### src/rtl/spislave.sv
`timescale 1ns/1ps
// SPI responder: oversamples SCLK/CS/MOSI on the system clock, pushes received bytes to an RX FIFO
// port and shifts TX FIFO bytes out on MISO. Optional LSB-first support under SPI_SLAVE_LSB_FIRST_EN.
module spislave #(
  parameter logic [7:0] FILL = 8'hFF
) (
  input  logic       clock,
  input  logic       reset,
  input  logic       cpol,
  input  logic       cpha,
`ifdef SPI_SLAVE_LSB_FIRST_EN
  input  logic       lsb_first,
`endif
  input  logic       spi_sclk,
  input  logic       spi_cs,
  input  logic       spi_mosi,
  output logic       spi_miso,
  output logic       spi_miso_oe,
  output logic [7:0] rx_data,
  output logic       rx_shift,
  input  logic       rx_full,
  input  logic [7:0] tx_data,
  input  logic       tx_nempty,
  output logic       tx_pop,
  output logic       rx_overrun,
  output logic       tx_underrun,
  input  logic       clr_status,
  output logic       busy,
  output logic       frame_end
);

  typedef enum logic {S_IDLE, S_ACTIVE} state_t;

  logic       w_lsb;
`ifdef SPI_SLAVE_LSB_FIRST_EN
  assign w_lsb = lsb_first;
`else
  assign w_lsb = 1'b0;
`endif

  function automatic logic [7:0] f_rx_next(input logic [7:0] sr, input logic din, input logic lsb);
    return lsb ? {din, sr[7:1]} : {sr[6:0], din};
  endfunction

  function automatic logic [7:0] f_tx_next(input logic [7:0] sr, input logic lsb);
    return lsb ? {1'b0, sr[7:1]} : {sr[6:0], 1'b0};
  endfunction

  logic       r_sclk_p0, r_sclk_p1, r_sclk_p2;
  logic       r_cs_p0, r_cs_p1, r_cs_p2;
  logic       r_mosi_p0, r_mosi_p1;
  logic       r_sample_p3, r_shift_p3, r_cs_fall_p3, r_cs_rise_p3, r_mosi_p3;
  logic       w_sclk_edge, w_lead, w_trail;
  state_t     r_state;
  logic [2:0] r_cnt;
  logic       r_load_pend;
  logic [7:0] r_rx_sr, r_tx_sr;
  logic [7:0] w_rx_next, w_tx_load;

  assign w_sclk_edge = r_sclk_p1 ^ r_sclk_p2;
  assign w_lead      = w_sclk_edge & (r_sclk_p1 ^ cpol);
  assign w_trail     = w_sclk_edge & ~(r_sclk_p1 ^ cpol);
  assign w_rx_next   = f_rx_next(r_rx_sr, r_mosi_p3, w_lsb);
  assign w_tx_load   = tx_nempty ? tx_data : FILL;
  assign spi_miso    = w_lsb ? r_tx_sr[0] : r_tx_sr[7];

  // p0/p1: two-flop synchronizers, p2: history for edge detect.
  // CS resets low so a frame left open across reset is not mistaken for a new CS fall.
  always_ff @(posedge clock or negedge reset) begin
    if (!reset) begin
      r_sclk_p0 <= 1'b0;
      r_sclk_p1 <= 1'b0;
      r_sclk_p2 <= 1'b0;
      r_cs_p0   <= 1'b0;
      r_cs_p1   <= 1'b0;
      r_cs_p2   <= 1'b0;
      r_mosi_p0 <= 1'b0;
      r_mosi_p1 <= 1'b0;
    end else begin
      r_sclk_p0 <= spi_sclk;
      r_sclk_p1 <= r_sclk_p0;
      r_sclk_p2 <= r_sclk_p1;
      r_cs_p0   <= spi_cs;
      r_cs_p1   <= r_cs_p0;
      r_cs_p2   <= r_cs_p1;
      r_mosi_p0 <= spi_mosi;
      r_mosi_p1 <= r_mosi_p0;
    end
  end

  // p3: registered edge events, MOSI captured alongside the SCLK edge it belongs to
  always_ff @(posedge clock or negedge reset) begin
    if (!reset) begin
      r_sample_p3  <= 1'b0;
      r_shift_p3   <= 1'b0;
      r_cs_fall_p3 <= 1'b0;
      r_cs_rise_p3 <= 1'b0;
      r_mosi_p3    <= 1'b0;
    end else begin
      r_sample_p3  <= cpha ? w_trail : w_lead;
      r_shift_p3   <= cpha ? w_lead : w_trail;
      r_cs_fall_p3 <= r_cs_p2 & ~r_cs_p1;
      r_cs_rise_p3 <= ~r_cs_p2 & r_cs_p1;
      r_mosi_p3    <= r_mosi_p1;
    end
  end

  // p4: frame FSM, shift registers, strobes and sticky flags
  always_ff @(posedge clock or negedge reset) begin
    if (!reset) begin
      r_state     <= S_IDLE;
      r_cnt       <= 3'd0;
      r_load_pend <= 1'b0;
      r_rx_sr     <= 8'h00;
      r_tx_sr     <= 8'h00;
      spi_miso_oe <= 1'b0;
      busy        <= 1'b0;
      rx_data     <= 8'h00;
      rx_shift    <= 1'b0;
      tx_pop      <= 1'b0;
      rx_overrun  <= 1'b0;
      tx_underrun <= 1'b0;
      frame_end   <= 1'b0;
    end else begin
      rx_shift  <= 1'b0;
      tx_pop    <= 1'b0;
      frame_end <= 1'b0;
      // A set later in this block overrides the clear when both happen together
      if (clr_status) begin
        rx_overrun  <= 1'b0;
        tx_underrun <= 1'b0;
      end
      case (r_state)
        S_IDLE: begin
          if (r_cs_fall_p3) begin
            r_state     <= S_ACTIVE;
            spi_miso_oe <= 1'b1;
            busy        <= 1'b1;
            r_cnt       <= 3'd0;
            r_load_pend <= 1'b0;
            if (!cpha) begin
              r_tx_sr <= w_tx_load;
              if (tx_nempty) tx_pop <= 1'b1;
              else           tx_underrun <= 1'b1;
            end
          end
        end
        S_ACTIVE: begin
          if (r_cs_rise_p3) begin
            r_state     <= S_IDLE;
            spi_miso_oe <= 1'b0;
            busy        <= 1'b0;
            r_cnt       <= 3'd0;
            r_load_pend <= 1'b0;
            frame_end   <= 1'b1;
          end else begin
            if (r_sample_p3) begin
              r_rx_sr <= w_rx_next;
              r_cnt   <= r_cnt + 3'd1;
              if (r_cnt == 3'd7) begin
                rx_data <= w_rx_next;
                if (!rx_full) rx_shift <= 1'b1;
                else          rx_overrun <= 1'b1;
                if (!cpha) r_load_pend <= 1'b1;
              end
            end
            if (r_shift_p3) begin
              if (cpha ? (r_cnt == 3'd0) : r_load_pend) begin
                r_load_pend <= 1'b0;
                r_tx_sr     <= w_tx_load;
                if (tx_nempty) tx_pop <= 1'b1;
                else           tx_underrun <= 1'b1;
              end else begin
                r_tx_sr <= f_tx_next(r_tx_sr, w_lsb);
              end
            end
          end
        end
        default: r_state <= S_IDLE;
      endcase
    end
  end

endmodule
### config.mk
export PLATFORM = ihp-sg13g2
export DESIGN_NAME = spislave
export DESIGN_NICKNAME = d
export VERILOG_FILES = /design/src/rtl/spislave.sv
export SDC_FILE = /design/constraint.sdc
export NUM_CORES = 1
export LEC_CHECK = 0
export BUFFER_PORTS_ARGS = -buffer_cell sg13g2_buf_2
export CAP_MARGIN = 20
export CORE_UTILIZATION = 30
export DETAILED_ROUTE_END_ITERATION = 8
export GPL_TIMING_DRIVEN = 1
export HOLD_SLACK_MARGIN = 0.1
export PLACE_DENSITY = 0.48
export SLEW_MARGIN = 25
export SYNTH_ARGS = -nofsm -noshare
export SYNTH_HDL_FRONTEND = slang
export SYNTH_SLANG_ARGS = --single-unit
### constraint.sdc
create_clock -name clock -period 3.12 [get_ports clock]
set_clock_uncertainty 0.1 [all_clocks]
set_input_delay 0.468 -clock clock [delete_from_list [all_inputs] [get_ports clock]]
set_output_delay 0.468 -clock clock [all_outputs]
set_load 0.01 [all_outputs]
* Word-level counts from Yosys, hierarchy flattened
Cells that the tools add are included.
** Word-level totals
- Register bits after elaboration :: 47
- Output and inout bits :: 16
** Operators by class
- $add $sub $neg :: 1
- Bitwise operators :: 11
- Multiplexer cells :: 56
- Equal/unequal tests :: 7
- Reductions and logical operators :: 6
** Operator list (count)
- $mux W8 :: 6
- $mux W1 :: 40
- $pmux W8 S2 :: 1
- $ne A2 B2 Y1 const B :: 5
- $pmux W1 S2 :: 5
- $mux W3 :: 3
- $reduce_and A4 Y1 :: 2
- $pmux W3 S2 :: 1
- $not A1 Y1 :: 5
- $and A1 B1 Y1 :: 4
- $reduce_and A2 Y1 :: 2
- $add A3 B1 Y3 const B :: 1
- $eq A3 B3 Y1 const B :: 1
- $logic_not A3 Y1 :: 1
- $ne A3 B3 Y1 const B :: 1
- $reduce_and A3 Y1 :: 1
- $xor A1 B1 Y1 :: 2

* Depth between registers and ports, before layout
Gate-level depths: netlist (run 1).
- Depth in word-level cells :: 7
- Mapped depth :: 5
- Depth with buffers taken out :: 4

* Worst setup path after synthesis (run 1)
No wires, ideal clock.
- Path type :: in2reg
- Start :: input cpha
- End :: register r_tx_sr[7]
- Arrival time :: 1.089 ns
- Data required time :: 2.898 ns
- Stages on the path :: 5
- Path slack :: 1.809 ns
- Cells stage by stage :: nor2b_2 a221oi_1 buf_4 mux2_1 mux2_1
** On the way
- Longest elaborated chain between the ends :: 5
- Elaborated cells between the ends (all ways) :: 7
- Those cells by class :: 1 x eq/ne; 5 x mux; 1 x reduce/logical
** RTL lines
- from (decl) :: line 10 : input logic cpha,
- $mux W1 :: line 168 : if (cpha ? (r_cnt == 3'd0) : r_load_pend) begin
- $mux W8 :: line 168
- $mux W8 :: line 167 : if (r_shift_p3) begin
- $mux W8 :: line 149 : if (r_cs_rise_p3) begin
- $pmux W8 S2 :: line 133 : case (r_state)
- to (signal assigned) :: line 142 : r_tx_sr <= w_tx_load;
- to (signal assigned) :: line 170 : r_tx_sr <= w_tx_load;
- to (signal assigned) :: line 174 : r_tx_sr <= f_tx_next(r_tx_sr, w_lsb);
- to (decl) :: line 57 : logic [7:0] r_rx_sr, r_tx_sr;
Several ways; a longest one is shown, not always the timed one. The select of a mux whose other input is x is not followed.
A chain may end at the register's enable or synchronous reset.

* Worst setup path in the final report (run 1)
- Start :: input cpha
- End :: register r_tx_sr[2]
The elaborated chain is that of the path after synthesis.

==> results of run 1 <==
## worst paths after layout
path / to / slack [ns] / depth (start not counted)
hold / removal: r_cs_p1 / 0.10 / 0
hold reg to reg: r_cs_p1 / 0.10 / 0
max in group asynchronous: rx_overrun / 1.84 / 4
min in group asynchronous: r_tx_sr[3] / 0.35 / 1
setup reg to reg: r_tx_sr[2] / 1.61 / 4
setup / recovery: r_tx_sr[2] / 1.52 / 5
## sequential cells by signal (all words and copies together), names as in the netlist, 3 cells and up
signal and cells:
r_cnt 3, r_rx_sr 7, rx_data 8, r_tx_sr 8
## stage by stage
step | total power, W | hold WS, ns
final | 0.001372 | 0.1002
after global routing | 0.001433 | 0.1086
after CTS | 0.001386 | 0.1023
after detailed placement | 0.001149 | 0.08422
after global placement | 0.001143 | 0.08415
after floorplan | 0.001097 | 0.08358
## cell families after synthesis
family	count (synthesis)
buf+inv	11
compound gates	19
mux	32
simple gates	33
xor+xnor	1
flops	47
## layout make-up
cell class                 count  share of cell area, %
sequential                    47                  57.84
clock buffer                   9                  3.282
inverter                       6                 0.8204
timing repair buffer          45                  10.39
multi-input combinational     85                  27.53
clock inverter                 1                 0.1367
## routing by layer
layer	wire, um	track usage [%]
Metal2	2827	9.578
Metal3	2445	6.647
Metal4	66	0
Metal5	0	0
## power breakdown
group	switching (W)	internal (W)
Sequential	0.0000445	0.000946
Combinational	0.0000541	0.0000920
Clock	0.000128	0.000107
Total	0.000227	0.00114
## cells in the mapped netlist, drive strengths merged, types with 2 or more instances
cell / instances / area [um^2]
inv: 6 / 32.66
o21ai: 7 / 63.50
nor2b: 8 / 79.83
a21o: 6 / 76.20
a21oi: 3 / 27.22
and2: 2 / 18.14
nor3: 3 / 27.22
dfrbpq: 47 / 2302
nand2b: 8 / 72.58
mux2: 32 / 580.6
a22oi: 2 / 21.70
nand2: 3 / 25.40
nor2: 5 / 36.29
nand3: 2 / 18.14
buf: 5 / 61.69
==> summary by stage, run 1 <==
Layout
The post-route non-filler standard cell count is 193. The number of antenna cells inserted is 0. In the final layout, flip-flops and latches occupy 2302 um^2. Leaving out fill and tap cells, the most frequent cell in the layout is dfrbpq_1.

The final design utilization is 34.98%. In the final design database the tool counted approximately 210 nets. The area growth from synthesis to layout is 13.97%. The total area of multi-input combinational cells is 1096 um^2. Once layout is done, the placed cells without fillers occupy 3981 um^2. The layout filler cell count is 712.

Of the cells placed in the final design, the portion with a size suffix greater than 1 is about a quarter. In the layout the commonest cells are dfrbpq_1, buf_2, mux2_1.

Yosys
The prevailing post-synth register cell is dfrbpq_1. The synthesized netlist devotes 8.520% of its cell area to simple gates. The number of warnings issued by yosys is 1. The synthesized-area fraction occupied by ao, oa, aoi and oai cells is 5.816%. After synthesis the netlist holds a flip-flop and latch count of 47. After synthesis the cells add up to 3493 um^2. The netlist uses 24 different library cells. Summing the areas of all xor and xnor instances in the mapped netlist gives 0.4156% of the synthesized area. After synthesis, the largest family of logic cells by area is multiplexers.

The count of mapped cells out of synthesis is 143. The average cell area after synthesis is between 20 and 25 um^2. The net count of the mapped netlist is 161. Multiplexer cells account for 16.62% of the synthesized area. Summing the sequential cell areas from Yosys gives 65.92% of the chip area.

Critical path
Among cell families on the critical path, the largest total delay comes from compound AO/OA/AOI/OAI gates. Together, buffers and inverters on the worst path number 1. The required time reported for the critical path endpoint is 3.14 ns. The timing startpoint of the critical path is cpha. The critical path goes through buf_2 > nor2b_2 > a221oi_1 > mux2_1 > mux2_1. Along the worst path, the maximum fanout reaches 8.

For this design, the slowest cell found on the critical path is a221oi_1. The critical path is of the in2reg type. Data arrives at the worst endpoint at 1.62 ns.

The reg-to-reg startpoint is r_cnt[0]. The worst setup path is launched from a primary input. The worst setup path is captured at a register. The longest individual stage delay on the worst path is 0.56 ns.

Counting stages on the worst path, the most repeated cell is mux2_1.

Timing
The slew at the pin closest to its max-slew limit is 0.6838 ns. Static timing analysis puts the maximum clock frequency at around 630 MHz. The least setup slack across all paths after layout is 1.520 ns. Setup repair after global routing left no endpoint under its margin. The final critical delay including setup and external delays is 1.600 ns. The final count of negative-setup-slack endpoints is 0. The count of endpoints failing hold in the final timing report was 0. The share of the cycle needed by the critical path after routing is about half. The max-fanout violation count was 0. The number of pins exceeding their max-slew limit in the final report is 0. The worst pin sits at a relative slew slack of 72.73%.

The accumulated negative setup slack is 0 ns.

Floorplanning
The die width is between 100 and 150 um. The die area is 20420 um^2. The flow inserted 0 tap cells.

The floorplan step defined a core boundary enclosing 11380 um^2. The initialized floorplan defines 28 standard-cell rows. The die is 142.9 um tall.

The number of placed I/O pins is 34. Once the floorplan was initialized, standard cells occupied 30.69% of the core.

Drt
After detailed routing, the number of remaining DRC violations is 0. The total length of routed wires is 5339 um. The first routing iteration left a little over 50 violations.

In the routed layout, each cell is associated on average with a via count of 6.067. The count of vias placed by the detailed router is 1171. The detail route stage leaves a number of antenna-violating nets equal to 0. Dividing the detail-routed wire length by the instance count gives ~28 um. The length of the first detailed-routing pass in iterations is 4.

Placed design
The weighted congestion reported at the end of routability-driven placement is 0.4846. Before CTS, the worst setup slack after placement is 1.240 ns. Input and output buffers added on the ports amount to 33. Counting tap cells, the placed design contains a total of 180 instances.

In this run the cell area measured after placement is 3796 um^2. After legalization and detailed placement, the total HPWL measured 4012 um.

Clocking
In this run, CTS created clock tree buffers numbering 9. The clock latency at the later pin of the worst-skew pair is 0.23 ns. The number of hold-repair buffers added at the cts stage is 3. The clock passes through at most 2 buffers.

The total of cells resized after clock tree synthesis is 0. Buffers added to address setup during post-CTS repair amount to 0. After clock tree synthesis, the clock-pin slew on the worst setup and hold paths is 0.05 ns.

CTS placed an instance of buf_4 at the clock tree root. The sink count of the clock tree is 47. The H-tree depth is 3. The clock tree from TritonCTS is done.

Global route
The first-pass GRT wire length is 8618 um. The number of global-route vias before repair is 1302. The overall track demand over capacity in global routing is 3.976%. For this run the aggregate overflow at the end of global routing stands at 0.

The maximum number of pins on one net before global-route repair is 9. The initial antenna violation count came to 0.

Pwr
In this run the power density over the cells is 344.8 nW/um^2. Across the VDD grid, the largest voltage drop is between 0.0015 and 0.002 V. The static leakage is 483.5 nW.

Hold path
The path class of the tightest hold or removal check is reg2reg. The worst hold path begins at r_cs_p0.

Job
The number of max-cap violations is 0.

Run status
The run finished with clean final reports.
(Power assumes the default switching activity.)
==> run 2: changes to the inputs <==
Clock period 3.12 ns to 1.6 ns, I/O delays scaled along.
==> run 2 against run 1 <==
Against the previous run: flip-flop and latch count stayed put; worst hold slack hardly changed; power is 95% higher; sequential power is 95% higher; core utilization is 0.80 points higher; die area stayed put; combinational power is 100% higher.
==> summary by stage, run 2 (synthesized netlist as in run 1, its figures left out) <==
Critical path
On the worst path, the slowest cell contributes a delay of 0.25 ns. The type of the worst setup path is reg2reg. The required time reported for the critical path endpoint is 1.62 ns.

The arrival time at the worst endpoint is 1.28 ns. The worst setup path is launched from a register. The worst setup path is captured at a register. The most used cell along the critical path is mux2_1. Of all nets on the critical path, the largest fanout is 8. The library cell contributing the largest single delay on the critical path is dfrbpq_1. Traced cell by cell, the critical path runs through nor2_1 > a221oi_1 > buf_1 > mux2_1 > mux2_1.

Pwr
The static leakage is 481.7 nW. The switching share of total power is between 10% and 20%. The internal power is ~0.0022 W. The fraction of power consumed by the clock network is 17.0%.

Summed over all nets, the switching power comes to 0.0004440 W. For this design the ratio of total power to cell area is between 600 and 700 nW/um^2. In this run, flip-flops and latches consume 72.1% of the power.

The combinational fraction of design power is 10.9%. IR analysis of the VDD net gives a maximum drop of 0.006105 V.

Placed design
In this run the tool buffered the top-level ports with 33 buffer cells. The post-placement cell count is 183. The weighted congestion reported at the end of routability-driven placement is 0.4847. Detailed placement ended at an HPWL of 3980 um.

The setup slack after placement is 0.2221 ns.

Drt
The DRC violation total after the first TritonRoute iteration is 41. In the detailed route, the total length drawn on Metal4 is slightly below 50 um. The count of vias placed by the detailed router is 1204. In this run the remaining antenna-violating nets after routing total 0. The total length of routed wires is 5338 um. The wire length the detailed router placed on Metal2 is 2717 um.

Using the TritonRoute via totals, the vias-per-cell ratio works out to between 6 and 7. The length of the first detailed-routing pass in iterations is 4. The total length of routed Metal3 wires is roughly 2600 um. The average routed wire per standard cell is 26.69 um. The remaining design rule violation count is 0.

Floorplanning
For this configuration, the core starts out at a cell density of between 30% and 40%. Pin placement for this block handled 34 I/O pins. The placeable core region is 11380 um^2. The number of placement rows is 28.

The flow inserted 0 tap cells. From bottom edge to top edge, the die measures 142.9 um. The die width is roughly 140 um.

The die area is 20420 um^2.

Clocking
The later pin in the worst-skew pair is clocked with a latency of 0.23 ns. The H-tree depth is 3. The clock buffer count from CTS is 9. The number of buffers added for setup after CTS is 0. TritonCTS built the clock tree. After clock tree synthesis, the clock-pin slew on the worst setup and hold paths is 0.05 ns. The clock root buffer is buf_4.

The maximum buffer depth of the clock tree is 2. The sink count of the clock tree is 47.

Timing
Setup repair after global routing left no endpoint under its margin. The max-fanout violation count is 0. Setup violations remaining at the end of the flow were counted as 0. At the pin with the least slew margin, the transition time is 0.2354 ns. After layout, the worst setup slack is about 0.33 ns.

The number of pins exceeding their max-slew limit in the final report is 0. Headroom to the max-slew limit came out at approximately 91%. The final critical delay including setup and external delays is 1.265 ns. The count of endpoints failing hold in the final timing report is 0. The accumulated negative setup slack is 0 ns. The achievable clock frequency is between 700 and 800 MHz. After layout, the worst path uses just under 80% of the clock period.

Layout
After the last flow step, the layout net total stands at 219. The largest registers in the layout are r_tx_sr: 8 flops, rx_data: 8 flops, r_rx_sr: 7 flops. The final design utilization is 35.78%. Cells with a size suffix above 1 make up between 20% and 30% of the layout. Relative to the synthesized area, the layout overhead comes to 16.57%. The post-route non-filler standard cell count is 200. The leading cell type in the layout, fill and taps excluded is dfrbpq_1. The number of antenna cells inserted is 0.

The top cell types in the final layout, fill and taps aside, are dfrbpq_1, buf_2, mux2_1. After filler insertion, the fill cell instance count of the layout stands at 705.

Job
The number of max-cap violations is 0.

Hold path
The worst hold-check path type is reg2reg.

Global route
The initial antenna violation count is 0. The number of global-route vias before repair is between 1000 and 1500. The maximum number of pins on one net before global-route repair is 9. The first global-routing pass estimated 8431 um of wire. For this run the aggregate overflow at the end of global routing stands at 0. Global routing used 3.857% of the available tracks.

Run status
The run finished with clean final reports.
-- run 2: worst paths after layout --
check | start | to | slack [ns] | cells past startpoint
max | r_cnt[0] | r_tx_sr[3] | 0.33 | 5
min | r_mosi_p0 | r_mosi_p1 | 0.10 | 0
max reg2reg | r_cnt[0] | r_tx_sr[3] | 0.33 | 5
min reg2reg | r_mosi_p0 | r_mosi_p1 | 0.10 | 0
max in group asynchronous | reset | rx_data[2] | 0.48 | 4
min in group asynchronous | reset | r_tx_sr[0] | 0.46 | 2
-- run 2: critical path, delay by kind of cell (launching register included) --
kind                   cells  cell delay [ns]
multiplexers               2             0.33
flip-flops                 1             0.25
buffers and inverters      1             0.25
AO/OA/AOI/OAI              1             0.13
AND/OR/NAND/NOR            1             0.09
-- run 2: per-layer routing --
layer | track usage, % | part of all wire [%]
Metal2 | 8.871 | 51
Metal3 | 6.770 | 48
Metal4 | 0 | 0.92
Metal5 | 0 | 0
-- run 2: per-stage QoR --
step	hold slack [ns]	area [um^2]	total power (W)
finish	0.1002	4072	0.002683
global route	0.1089	4072	0.002803
CTS	0.1036	4072	0.002714
detailed placement	0.08422	3821	0.002244
global placement	0.08422	3821	0.002229
floorplan	0.08358	3493	0.002140
-- run 2: power groups by stage --
stage / clock network [W] / registers, W / logic [W]
floorplan: 0 / 0.00193 / 0.000211
global placement: 0 / 0.00195 / 0.000278
detailed placement: 0 / 0.00196 / 0.000287
CTS: 0.000479 / 0.00194 / 0.000297
global route: 0.000523 / 0.00196 / 0.000323
finish: 0.000457 / 0.00193 / 0.000292
-- run 2: area by class of cell --
class	instances	area, um^2	area share [%]
sequential	47	2302	56.55
clock buffer	9	130.6	3.209
multi-input combinational	85	1096	26.92
clock inverter	1	5.443	0.1337
inverter	6	32.66	0.8021
timing repair buffer	52	504.4	12.39
-- run 2: repair_timing --
action	4_1_cts	5_1_grt
endpoints found under the hold margin	8	0
hold buffers	7	0
resized for setup	0	0
